<file path="config.mk">
export PLATFORM = ihp-sg13g2
export DESIGN_NAME = pong_match_ctrl_flat
export DESIGN_NICKNAME = d
export VERILOG_FILES = /design/src/rtl/pong_pkg.sv /design/src/rtl/pong_match_ctrl_if.sv /design/src/rtl/pong_match_ctrl_btn_edge.sv /design/src/rtl/pong_match_ctrl.sv /design/src/flat_wrapper.sv
export SDC_FILE = /design/constraint.sdc
export NUM_CORES = 1
export LEC_CHECK = 0
export ABC_AREA = 1
export BUFFER_PORTS_ARGS = -buffer_cell sg13g2_buf_2
export CORE_AREA = 22 22 94 97
export DETAILED_ROUTE_END_ITERATION = 10
export DIE_AREA = 0 0 116 119
export PLACE_DENSITY = 0.7
export SLEW_MARGIN = 20
export SYNTH_ARGS = -nofsm -noshare
export SYNTH_HDL_FRONTEND = slang
export SYNTH_SLANG_ARGS = --single-unit
</file>
<file path="constraint.sdc">
create_clock -name clk -period 2.55 [get_ports clk]
set_input_delay 0.3825 -clock clk [delete_from_list [all_inputs] [get_ports clk]]
set_output_delay 0.3825 -clock clk [all_outputs]
set_load 0.005 [all_outputs]
</file>
<file path="src/rtl/pong_pkg.sv">
// Shared types and constants for the pong match sequencer: match phases,
// score width, serve-direction encoding and a small constant helper.
package pong_pkg;

   typedef enum logic [2:0] {
      IDLE,
      SERVE,
      PLAY,
      POINT,
      OVER
   } match_state_e;

   localparam int SCORE_W = 4;

   localparam logic DIR_LEFT  = 1'b0;
   localparam logic DIR_RIGHT = 1'b1;

   function automatic int max_int(input int a, input int b);
      return (a > b) ? a : b;
   endfunction

endpackage

</file>
<file path="src/rtl/pong_match_ctrl_if.sv">
// Game-side signals around the match sequencer: frame/serve/miss inputs in,
// paddle/ball/score/game-over controls out.
interface pong_match_ctrl_if;
   import pong_pkg::*;

   logic               frame_tick;
   logic               swserve;
   logic               miss_left;
   logic               miss_right;
   logic               paddle_rst_n;
   logic               ball_run;
   logic               ball_dir;
   logic [SCORE_W-1:0] score_l;
   logic [SCORE_W-1:0] score_r;
   logic               game_over;
   logic               winner;

   // master is the sequencer itself; slave is the surrounding game logic
   modport master (
      input  frame_tick, swserve, miss_left, miss_right,
      output paddle_rst_n, ball_run, ball_dir, score_l, score_r, game_over, winner
   );

   modport slave (
      output frame_tick, swserve, miss_left, miss_right,
      input  paddle_rst_n, ball_run, ball_dir, score_l, score_r, game_over, winner
   );

endinterface

</file>
<file path="src/rtl/pong_match_ctrl_btn_edge.sv">
// btn_edge: two-flop synchroniser plus falling-edge detector for an active-low
// switch; emits a one-clk pulse three clocks after the pin goes low.
module btn_edge (
   input  logic clk,
   input  logic rst_n,
   input  logic sw_n,
   output logic pulse_o
);

   logic sync_q1;
   logic sync_q2;
   logic prev;

   // Flops reset to the released level so a held-high switch never fires
   always_ff @(posedge clk or negedge rst_n) begin
      if (!rst_n) begin
         sync_q1 <= 1'b1;
         sync_q2 <= 1'b1;
         prev    <= 1'b1;
         pulse_o <= 1'b0;
      end else begin
         sync_q1 <= sw_n;
         sync_q2 <= sync_q1;
         prev    <= sync_q2;
         pulse_o <= prev & ~sync_q2;
      end
   end

endmodule

</file>
<file path="src/rtl/pong_match_ctrl.sv">
// Pong match sequencer: idle/serve/play/point/over phases, scores and paddle reset.
// Define PONG_AUTO_SERVE_EN to auto-serve after SERVE_FRAMES frame ticks in SERVE.
module pong_match_ctrl
   import pong_pkg::*;
#(
   parameter int WIN_SCORE    = 9,
   parameter int POINT_FRAMES = 60,
   parameter int SERVE_FRAMES = 120
) (
   input  logic              clk,
   input  logic              rst,
   pong_match_ctrl_if.master bus
);

   localparam int CNT_W = $clog2(max_int(POINT_FRAMES, SERVE_FRAMES) + 1);
   localparam logic [CNT_W-1:0]   POINT_LAST = CNT_W'(POINT_FRAMES - 1);
   localparam logic [SCORE_W-1:0] WIN_T      = SCORE_W'(WIN_SCORE);
`ifdef PONG_AUTO_SERVE_EN
   localparam logic [CNT_W-1:0]   SERVE_LAST = CNT_W'(SERVE_FRAMES - 1);
`endif

   match_state_e       state, state_nxt;
   logic [CNT_W-1:0]   cnt, cnt_nxt;
   logic [SCORE_W-1:0] score_l, score_l_nxt;
   logic [SCORE_W-1:0] score_r, score_r_nxt;
   logic               ball_dir, ball_dir_nxt;
   logic               winner, winner_nxt;
   logic               paddle_rst_n, paddle_rst_n_nxt;
   logic               ball_run, ball_run_nxt;
   logic               game_over, game_over_nxt;
   logic               serve_evt;
   logic               cnt_en;
   logic               last_tick;

   btn_edge u_serve_edge (
      .clk     (clk),
      .rst_n   (rst),
      .sw_n    (bus.swserve),
      .pulse_o (serve_evt)
   );

   always_ff @(posedge clk or negedge rst) begin
      if (!rst) begin
         state        <= IDLE;
         cnt          <= '0;
         score_l      <= '0;
         score_r      <= '0;
         ball_dir     <= DIR_LEFT;
         winner       <= 1'b0;
         paddle_rst_n <= 1'b0;
         ball_run     <= 1'b0;
         game_over    <= 1'b0;
      end else begin
         state        <= state_nxt;
         cnt          <= cnt_nxt;
         score_l      <= score_l_nxt;
         score_r      <= score_r_nxt;
         ball_dir     <= ball_dir_nxt;
         winner       <= winner_nxt;
         paddle_rst_n <= paddle_rst_n_nxt;
         ball_run     <= ball_run_nxt;
         game_over    <= game_over_nxt;
      end
   end

   always_comb begin
      state_nxt = state;
      last_tick = bus.frame_tick && (cnt == POINT_LAST);
      case (state)
         IDLE:  if (serve_evt) state_nxt = SERVE;
         SERVE: begin
            if (serve_evt) state_nxt = PLAY;
`ifdef PONG_AUTO_SERVE_EN
            else if (bus.frame_tick && (cnt == SERVE_LAST)) state_nxt = PLAY;
`endif
         end
         PLAY:  if (bus.miss_left || bus.miss_right) state_nxt = POINT;
         POINT: begin
            if (last_tick) begin
               state_nxt = ((score_l == WIN_T) || (score_r == WIN_T)) ? OVER : SERVE;
            end
         end
         OVER:  if (serve_evt) state_nxt = SERVE;
         default: state_nxt = IDLE;
      endcase
   end

   // Output values are derived from the upcoming state so they land registered with it
   always_comb begin
      score_l_nxt      = score_l;
      score_r_nxt      = score_r;
      ball_dir_nxt     = ball_dir;
      winner_nxt       = winner;
      paddle_rst_n_nxt = (state_nxt == SERVE) || (state_nxt == PLAY);
      ball_run_nxt     = (state_nxt == PLAY);
      game_over_nxt    = (state_nxt == OVER);
`ifdef PONG_AUTO_SERVE_EN
      cnt_en = (state == POINT) || (state == SERVE);
`else
      cnt_en = (state == POINT);
`endif
      if (state_nxt != state)              cnt_nxt = '0;
      else if (cnt_en && bus.frame_tick)   cnt_nxt = cnt + 1'b1;
      else                                 cnt_nxt = cnt;

      case (state)
         IDLE, OVER: begin
            if (state_nxt == SERVE) begin
               score_l_nxt = '0;
               score_r_nxt = '0;
            end
         end
         PLAY: begin
            if (bus.miss_left && !bus.miss_right) begin
               if (score_r < WIN_T) score_r_nxt = score_r + 1'b1;
               ball_dir_nxt = DIR_LEFT;
            end else if (bus.miss_right && !bus.miss_left) begin
               if (score_l < WIN_T) score_l_nxt = score_l + 1'b1;
               ball_dir_nxt = DIR_RIGHT;
            end
         end
         POINT: begin
            if (state_nxt == OVER) winner_nxt = (score_r == WIN_T);
         end
         default: ;
      endcase
   end

   assign bus.score_l      = score_l;
   assign bus.score_r      = score_r;
   assign bus.ball_dir     = ball_dir;
   assign bus.winner       = winner;
   assign bus.paddle_rst_n = paddle_rst_n;
   assign bus.ball_run     = ball_run;
   assign bus.game_over    = game_over;

endmodule

</file>
<file path="src/flat_wrapper.sv">
// flat-port wrapper written by rule: the top's interface ports become plain ports
module pong_match_ctrl_flat import pong_pkg::*;
#(
   parameter int WIN_SCORE    = 9,
   parameter int POINT_FRAMES = 60,
   parameter int SERVE_FRAMES = 120
)
  (clk, rst, bus_frame_tick, bus_swserve, bus_miss_left, bus_miss_right, bus_paddle_rst_n, bus_ball_run, bus_ball_dir, bus_score_l, bus_score_r, bus_game_over, bus_winner);
  pong_match_ctrl_if bus_i ();
  input  logic clk;
  input  logic rst;
  input wire logic [$bits(bus_i.frame_tick)-1:0] bus_frame_tick;
  input wire logic [$bits(bus_i.swserve)-1:0] bus_swserve;
  input wire logic [$bits(bus_i.miss_left)-1:0] bus_miss_left;
  input wire logic [$bits(bus_i.miss_right)-1:0] bus_miss_right;
  output wire logic [$bits(bus_i.paddle_rst_n)-1:0] bus_paddle_rst_n;
  output wire logic [$bits(bus_i.ball_run)-1:0] bus_ball_run;
  output wire logic [$bits(bus_i.ball_dir)-1:0] bus_ball_dir;
  output wire logic [$bits(bus_i.score_l)-1:0] bus_score_l;
  output wire logic [$bits(bus_i.score_r)-1:0] bus_score_r;
  output wire logic [$bits(bus_i.game_over)-1:0] bus_game_over;
  output wire logic [$bits(bus_i.winner)-1:0] bus_winner;
  assign bus_i.frame_tick = bus_frame_tick;
  assign bus_i.swserve = bus_swserve;
  assign bus_i.miss_left = bus_miss_left;
  assign bus_i.miss_right = bus_miss_right;
  assign bus_paddle_rst_n = bus_i.paddle_rst_n;
  assign bus_ball_run = bus_i.ball_run;
  assign bus_ball_dir = bus_i.ball_dir;
  assign bus_score_l = bus_i.score_l;
  assign bus_score_r = bus_i.score_r;
  assign bus_game_over = bus_i.game_over;
  assign bus_winner = bus_i.winner;
  pong_match_ctrl #(.WIN_SCORE(WIN_SCORE), .POINT_FRAMES(POINT_FRAMES), .SERVE_FRAMES(SERVE_FRAMES)) u_core (.clk(clk), .rst(rst), .bus(bus_i));
endmodule
</file>
==> results of run 1 <==
kinds of logic after synthesis:
group | count (synthesis)
XOR/XNOR | 5
AO/OA/AOI/OAI | 21
AND/OR/NAND/NOR | 82
flip-flops | 26
buffers and inverters | 23
metal layers:
metal   vias up  track usage (%)  part of all wire, %  wire (um)
Metal2      466             12.0                   56       2280
Metal4        2                0                  1.4         57
Metal3       16             6.28                   42       1700
Metal1      581                -                    -          -
Metal5        -                0                 0.15          6
through the flow:
stage	hold slack (ps)	total power, W	utilization (%)	setup slack [ps]
2_1_floorplan	184	0.000970	-	1450
3_3_place_gp	184	0.00108	51.9	1320
3_5_place_dp	189	0.00109	51.9	1280
4_1_cts	202	0.00125	53.6	1400
5_1_grt	205	0.00131	53.6	1280
6_report	201	0.00124	53.6	1410
state kept, by name, summed over array words and instances (netlist names), 2 cells and up:
register	flops
u_core.bus.score_l	4
u_core.bus.score_r	4
u_core.cnt	7
u_core.state	2
cell type report:
type / count / area (um^2) / share of cell area, %
clock buffer: 5 / 72.6 / 2.64
clock inverter: 2 / 10.9 / 0.396
inverter: 23 / 143 / 5.21
multi-input combinational: 108 / 1070 / 38.7
sequential: 26 / 1270 / 46.3
timing repair buffer: 21 / 185 / 6.73
worst max path at each step:
stage | from | to | slack, ps | depth (start not counted)
detailed placement | bus_frame_tick | u_core.cnt[1] | 1280 | 11
finish | u_core.state[1] | u_core.bus.score_l[3] | 1410 | 9
CTS | u_core.state[0] | u_core.cnt[5] | 1400 | 7
global placement | bus_frame_tick | u_core.cnt[0] | 1320 | 11
floorplan | bus_frame_tick | u_core.cnt[0] | 1450 | 10
global route | u_core.state[0] | u_core.cnt[6] | 1280 | 8
worst reg2reg max path, stage delays in order, from the launching register on:
cell and delay [ps]:
dfrbpq_1 250, inv_2 50, nor2_1 80, nand2_1 100
nor3_2 120, nand2_1 140, nand2_2 90, o21ai_1 90
nand2_1 50, o21ai_1 50
where the power goes:
part	switching, W	total (W)	internal (W)
sequential	0.0000679	0.000749	0.000681
combinational	0.000198	0.000333	0.000135
clock	0.0000856	0.000161	0.0000749
total	0.000351	0.00124	0.000891
synth_stat cells:
cell type	n	area [um^2]
inv_1	17	92.5
inv_2	4	29.0
xor2_1	2	29.0
nand3_1	5	45.4
nor2b_1	7	63.5
nor2_2	5	54.4
nand2_1	21	152
nand2_2	14	152
o21ai_1	14	127
nor2_1	9	65.3
nand4_1	5	54.4
nor3_1	3	27.2
nor3_2	8	131
xnor2_1	3	43.5
a21o_1	2	25.4
dfrbpq_1	26	1270
and2_1	1	9.07
inv_4	2	21.8
nand2b_1	3	27.2
nor2b_2	1	12.7
a21oi_1	5	45.4
==> flow_summary.json, run 1 <==
{
  "clock_path_buffers": 2,
  "slowest_delay_ps": 250,
  "nets": 191,
  "postCtsSetupBuffers": 0,
  "avgRoutedWirePerCell_um": 21.8,
  "status": "finished clean",
  "grt_overflow_total": 0,
  "synth-seq-area-share_pct": 51.3,
  "synthesis.nets": 163,
  "worstHoldEndpoint": "u_core.u_serve_edge.sync_q2",
  "ios": 19,
  "cts_root_buf": "buf_4",
  "whs_path_depth": 0,
  "syn_area_per_cell_um2": 15.8,
  "die_area_um2": 13800,
  "drc": 0,
  "muxShareOfSynthArea_pct": 0,
  "core.rowCount": 19,
  "maxSlewViolCount": 0,
  "p_leak_nw": 160,
  "cts_hold_buf": 0,
  "final_antenna_net_count": 0,
  "rsz0062_at_grt": "false",
  "first_iter_violations": 37,
  "fin_cells": 185,
  "fin_worst_skew_ps": 5.11,
  "worst_slew_pin_slew_ps": 234,
  "routed_via_density": 5.76,
  "cp.buffers_inverters": 1,
  "grt_usage_pct": 4.35,
  "ys_warn_count": 1,
  "synth_comb_area_leader": "simple AND/OR/NAND/NOR gates",
  "synth.distinct_cells": 21,
  "reg2reg_depth": 9,
  "worstPathMaxFanout": 5,
  "r2r_start": "u_core.state[1]",
  "cp-start-kind": "flip-flop",
  "grt_pass1_wl_um": 6670,
  "cts_sinks": 26,
  "finalCriticalPeriod_ps": 1140,
  "place.gp.congestion": 0.499,
  "netlist_area_um2": 2480,
  "arrival_ps": 1220,
  "port_buffers": 18,
  "cap_violations": 0,
  "synth_compound_area_share_pct": 7.97,
  "grt_max_degree": 9,
  "layout-drive-gt1-share_pct": 30.8,
  "finalWirelength_um": 4040,
  "core_region_area_um2": 5140,
  "end_kind": "flip-flop",
  "synth-xor-area-share_pct": 2.92,
  "cpMostUsedCell": "nand2_1",
  "hp-class": "flip-flop to flip-flop",
  "fin_tns_setup_ps": 0,
  "cts_buffers": 5,
  "antenna_found_initial": 0,
  "r2r_slack_ps": 1410,
  "final_common_cell": "dfrbpq_1",
  "grt_pass1_vias": 1115,
  "die_w_um": 116,
  "clkSlewWorstSetupHoldPaths_ps": 50,
  "cts_tree": "done",
  "netlist_instances": 157,
  "worstHoldStart": "u_core.u_serve_edge.sync_q1",
  "dp_cells": 178,
  "dp_hpwl_um": 3180,
  "hold_viol_final": 0,
  "mostFrequentLayoutCells": "26 x dfrbpq_1, 21 x nand2_1, 19 x inv_1, 18 x buf_2",
  "initial_core_util_pct": 48.3,
  "fmax_mhz": 876,
  "ys_ff_latch": 26,
  "timing.rr.end": "u_core.bus.score_l[3]",
  "finalSetupViolCount": 0,
  "via_count": 1065,
  "insertion_delay_ps": 200,
  "tapCellCount": 0,
  "antennaDiodeCount": 0,
  "drv_fanout": 0,
  "fill_cells": 300,
  "critPathRequiredTime_ps": 2630,
  "critical-path-top-delay-family": "simple AND/OR/NAND/NOR gates",
  "cts-resized-gates": 0,
  "setup.worst_path.class": "flip-flop to flip-flop",
  "yosys.area_share.simple_pct": 32.0,
  "syn_to_final_growth_pct": 10.8,
  "finalCritPeriodShare_pct": 44.7,
  "place_area_um2": 2670,
  "h-tree-depth": 2,
  "path_cells": "inv_2 -> nor2_1 -> nand2_1 -> nor3_2 -> nand2_1 -> nand2_2 -> o21ai_1 -> nand2_1 -> o21ai_1",
  "drt_pass1_iterations": 4,
  "die_h_um": 119,
  "powerDensity_nw_per_um2": 452,
  "peakVddDrop_v": 0.00458,
  "fin_area_um2": 2750,
  "crit_slowest_cell": "dfrbpq_1",
  "slew_headroom_pct": 90.7
}
Note: power is estimated with default switching activity, not from simulation.
==> inputs of run 2 (changes only) <==
==> constraint.sdc (replaced) <==
create_clock -name clk -period 1.1 [get_ports clk]
set_input_delay 0.165 -clock clk [delete_from_list [all_inputs] [get_ports clk]]
set_output_delay 0.165 -clock clk [all_outputs]
set_load 0.005 [all_outputs]
==> run 2 against run 1 <==
Final area grew 8.3%. Critical path type unchanged. Utilization increased by 4.5 points. Register-to-register slack worse by 1400 ps. Clock power grew 130%. Sequential share of layout area shrank 3.2 points.
==> flow_summary.json, run 2 (synthesized netlist as in run 1, its figures left out) <==
{
  "status": "finished clean",
  "clock_path_buffers": 2,
  "cp.buffers_inverters": 2,
  "port_buffers": 18,
  "cp.depth": 11,
  "routed_via_density": 5.60,
  "worstHoldStart": "bus_swserve",
  "grt_pass1_wl_um": 6930,
  "die_h_um": 119,
  "peakVddDrop_v": 0.00735,
  "syn_to_final_growth_pct": 20.0,
  "busiest_layer": "Metal2",
  "ios": 19,
  "timing.rr.end": "u_core.cnt[3]",
  "startpoint": "u_core.cnt[4]",
  "metal3_usage_pct": 6.84,
  "regArea_um2": 1280,
  "hp-class": "input port to flip-flop",
  "antennaDiodeCount": 0,
  "dp_cells": 189,
  "critPathRequiredTime_ps": 1170,
  "cpMostUsedCell": "nand2_2",
  "core_region_area_um2": 5140,
  "layout_setup_ws_ps": 39.8,
  "grt_overflow_total": 0,
  "drc": 0,
  "setup.worst_path.class": "flip-flop to flip-flop",
  "metal2_usage_pct": 11.8,
  "mostFrequentLayoutCells": "24 x buf_1, 21 x dfrbpq_1, 20 x buf_2, 19 x inv_1, 18 x nand2_1",
  "fin_hold_ws_ps": 78.0,
  "die_area_um2": 13800,
  "slowest_delay_ps": 200,
  "avgRoutedWirePerCell_um": 21.4,
  "r2r_start": "u_core.cnt[4]",
  "fin_cells": 210,
  "worstPathMaxFanout": 7,
  "post-place-ws_ps": 4.61,
  "finalWirelength_um": 4500,
  "drv_fanout": 0,
  "place_area_um2": 2750,
  "initial_core_util_pct": 48.3,
  "maxSlewViolCount": 0,
  "top_regs": "u_core.cnt (7), u_core.bus.score_l (4), u_core.bus.score_r (4)",
  "grt_max_degree": 9,
  "critical-path-top-delay-family": "simple AND/OR/NAND/NOR gates",
  "metal4_usage_pct": 0.105,
  "crit_slowest_cell": "dfrbpq_1",
  "antenna_found_initial": 0,
  "cp-start-kind": "flip-flop",
  "finalCritPeriodShare_pct": 96.4,
  "final_common_cell": "buf_1",
  "fin_area_um2": 2980,
  "utilization_pct": 58.0,
  "finalCriticalPeriod_ps": 1060,
  "largest_reg_flops": 7,
  "cap_violations": 0,
  "crit_path_end": "u_core.cnt[3]",
  "slew_headroom_pct": 90.5,
  "via_count": 1177,
  "fill_cells": 279,
  "end_kind": "flip-flop",
  "clkSlewWorstSetupHoldPaths_ps": 40,
  "drt_pass1_iterations": 4,
  "arrival_ps": 1130,
  "cts_sinks": 26,
  "final_antenna_net_count": 0,
  "first_iter_violations": 87,
  "p_leak_nw": 151,
  "r2r_slack_ps": 40,
  "nets": 216,
  "cts_hold_buf": 0,
  "finalSetupViolCount": 0,
  "cts_tree": "done",
  "core.rowCount": 19,
  "path_cells": "nand2_2 -> inv_4 -> nand2_2 -> nor2_2 -> nand2_2 -> nand2_2 -> nand2_2 -> nor2b_2 -> nor2_2 -> buf_8 -> nor3_2",
  "cts_root_buf": "buf_4",
  "multi_input_area_um2": 1080,
  "place.gp.congestion": 0.503,
  "tapCellCount": 0,
  "insertion_delay_ps": 200,
  "die_w_um": 116,
  "layout-drive-gt1-share_pct": 32.9,
  "top_register": "u_core.cnt",
  "grt_pass1_vias": 1161,
  "fmax_mhz": 943,
  "h-tree-depth": 2,
  "grt_usage_pct": 4.50,
  "fin_worst_skew_ps": 6.60,
  "cts_buffers": 5,
  "reg2reg_depth": 11,
  "dp_hpwl_um": 3340,
  "powerDensity_nw_per_um2": 1050,
  "worst_slew_pin_slew_ps": 239,
  "hold_viol_final": 0
}
## run 2: layout make-up
class,instances,area share [%]
clock buffer,5,2.44
sequential,26,43.1
clock inverter,2,0.365
timing repair buffer,46,13.2
multi-input combinational,108,36.1
inverter,23,4.81
## run 2: per-stage QoR
step	setup TNS, ps	total power, W
floorplan	0	0.00225
global placement	0	0.00256
detailed placement	0	0.00260
CTS	0	0.00297
global route	-232	0.00330
finish	0	0.00313
## run 2: power by group
group / total [W] / switching [W] / internal (W)
Clock: 0.000372 / 0.000198 / 0.000174
Sequential: 0.00169 / 0.000102 / 0.00159
Combinational: 0.00107 / 0.000593 / 0.000479
## run 2: what timing repair did
item	CTS	global route
setup endpoints to repair	1	14
setup buffers	0	14
gates resized for setup	1	8
pin swaps	1	7
## run 2: how the worst min path moves through the flow
stage	cells past startpoint	slack, ps	end
6_report	2	80	u_core.u_serve_edge.sync_q1
5_1_grt	2	70	u_core.u_serve_edge.sync_q1
3_5_place_dp	0	190	u_core.u_serve_edge.sync_q2
2_1_floorplan	0	180	u_core.u_serve_edge.sync_q2
3_3_place_gp	0	180	u_core.u_serve_edge.sync_q2
4_1_cts	2	70	u_core.u_serve_edge.sync_q1
## run 2: routing by layer
layer / part of all wire (%) / routed length [um]
Metal3: 40 / 1810
Metal5: 0 / 0
Metal4: 2.6 / 119
Metal2: 57 / 2570
==> inputs of run 3 (changes only) <==
--- a/config.mk
+++ b/config.mk
@@ -10,7 +10,7 @@
 export CORE_AREA = 22 22 94 97
 export DETAILED_ROUTE_END_ITERATION = 10
 export DIE_AREA = 0 0 116 119
-export PLACE_DENSITY = 0.7
+export PLACE_DENSITY_LB_ADDON = 0.15
 export SLEW_MARGIN = 20
 export SYNTH_ARGS = -nofsm -noshare
 export SYNTH_HDL_FRONTEND = slang
==> run 3 against run 2 <==
Die area did not move. Cell count fell by 0.95%. Combinational power barely moved. Final area fell by 0.43%. Largest cell class unchanged. Critical path depth fell by 4. Utilization fell by 0.25 points. Worst hold slack got worse by 3.2 ps. Largest power group unchanged. Sequential cell count did not move.
==> flow_summary.json, run 3 (synthesized netlist as in run 1, its figures left out) <==
{
  "status": "finished clean",
  "core.rowCount": 19,
  "top_regs": "u_core.cnt (7), u_core.bus.score_l (4), u_core.bus.score_r (4)",
  "largest_reg_flops": 7,
  "fin_worst_skew_ps": 7.37,
  "combPwrFrac_pct": 34.0,
  "h-tree-depth": 2,
  "cts_buffers": 5,
  "worst_slew_pin_slew_ps": 241,
  "grt_pass1_wl_um": 6750,
  "fin_tns_setup_ps": 0,
  "powerDensity_nw_per_um2": 1040,
  "cap_violations": 0,
  "fin_area_um2": 2970,
  "ios": 19,
  "avgRoutedWirePerCell_um": 20.0,
  "die_h_um": 119,
  "maxSlewViolCount": 0,
  "internal-power_w": 0.00222,
  "mostFrequentLayoutCells": "23 x buf_1, 20 x buf_2, 19 x inv_1, 18 x nand2_2, 18 x dfrbpq_1",
  "dp_hpwl_um": 3310,
  "cts_tree": "done",
  "core_region_area_um2": 5140,
  "syn_to_final_growth_pct": 19.5,
  "end_kind": "flip-flop",
  "cts_root_buf": "buf_4",
  "pwr-share-clk_pct": 12.0,
  "drt-metal2-wl_um": 2360,
  "grt_pass1_vias": 1140,
  "clkSlewWorstSetupHoldPaths_ps": 40,
  "critPathRequiredTime_ps": 1170,
  "finalSetupViolCount": 0,
  "port_buffers": 18,
  "die_area_um2": 13800,
  "worstPathMaxFanout": 7,
  "place_area_um2": 2770,
  "insertion_delay_ps": 190,
  "finalCriticalPeriod_ps": 1030,
  "clock_path_buffers": 2,
  "drt_pass1_iterations": 4,
  "wl_metal3_um": 1680,
  "r2r_slack_ps": 70,
  "initial_core_util_pct": 48.3,
  "layout_setup_ws_ps": 70.6,
  "peakVddDrop_v": 0.0190,
  "final_antenna_net_count": 0,
  "cts_hold_buf": 0,
  "drv_fanout": 0,
  "nets": 214,
  "finalCritPeriodShare_pct": 93.6,
  "switching_power_w": 0.000864,
  "antenna_found_initial": 0,
  "top_register": "u_core.cnt",
  "fmax_mhz": 971,
  "grt_overflow_total": 0,
  "arrival_ps": 1100,
  "crit_slowest_cell": "dfrbpq_1",
  "die_w_um": 116,
  "power_w": 0.00309,
  "layout-drive-gt1-share_pct": 34.6,
  "finalWirelength_um": 4160,
  "routed_via_density": 5.53,
  "grt_max_degree": 9,
  "grt_usage_pct": 4.40,
  "post-place-ws_ps": 44.4,
  "path_cells": "buf_2 -> nor3_1 -> a21oi_1 -> nand2_2 -> nor2b_2 -> nor2_2 -> nor3_2",
  "p_leak_nw": 150,
  "hp-class": "input port to flip-flop",
  "cts_sinks": 26,
  "first_iter_violations": 65,
  "swShare_pct": 28.0,
  "via_count": 1151,
  "final_common_cell": "buf_1",
  "tapCellCount": 0,
  "wl_metal4_um": 123,
  "setup.worst_path.class": "flip-flop to flip-flop",
  "slew_headroom_pct": 90.4,
  "cp-start-kind": "flip-flop",
  "place.gp.congestion": 0.490,
  "drc": 0,
  "slowest_delay_ps": 190,
  "antennaDiodeCount": 0,
  "hold_viol_final": 0,
  "pwr-share-seq_pct": 54.1
}
run 3: path summary, 6_finish.rpt:
check,cells past startpoint,startpoint,end
setup / recovery,7,u_core.state[0],u_core.cnt[4]
hold / removal,2,bus_swserve,u_core.u_serve_edge.sync_q1
setup reg to reg,7,u_core.state[0],u_core.cnt[4]
hold reg to reg,0,u_core.u_serve_edge.sync_q1,u_core.u_serve_edge.sync_q2
max in group asynchronous,2,rst,u_core.bus.score_l[0]
min in group asynchronous,1,rst,u_core.u_serve_edge.sync_q1
run 3: worst max-delay path: cells and delay by family (launching register included):
family | cells | cell delay, ps
AOI/OAI and AO/OA | 1 | 90
buffers and inverters | 1 | 110
DFF | 1 | 190
and+or+nand+nor | 5 | 520
run 3: layer usage:
metal,part of all wire [%],GRT usage (%)
Metal2,57,11.4
Metal3,40,6.84
Metal4,3.0,0
Metal5,0,0
run 3: cell type report:
type                       count  area [um^2]
fill                         289         2170
sequential                    26         1290
multi-input combinational    108         1080
timing repair buffer          44          372
inverter                      23          143
clock buffer                   5         72.6
clock inverter                 2         10.9
run 3: through the flow:
| step | hold WS [ps] | utilization, % | cells |
|---|---|---|---|
| final | 74.8 | 57.8 | 208 |
| after global routing | 60.0 | 57.8 | 208 |
| after global placement | 184 | 53.9 | 192 |
| after CTS | 67.4 | 55.6 | 199 |
| after floorplan | 184 | - | 157 |
| after detailed placement | 188 | 53.9 | 192 |
run 3: power groups by stage:
| stage | sequential, W | combinational, W | clock (W) |
|---|---|---|---|
| after floorplan | 0.00172 | 0.000526 | 0 |
| after detailed placement | 0.00168 | 0.000919 | 0 |
| after global placement | 0.00167 | 0.000893 | 0 |
| final | 0.00167 | 0.00105 | 0.000369 |
| after global routing | 0.00168 | 0.00117 | 0.000415 |
| after CTS | 0.00166 | 0.000923 | 0.000384 |
run 3: repair_timing:
item,4_1_cts,5_1_grt
resized for setup,0,13
setup endpoints to repair,0,13
setup buffers,0,9
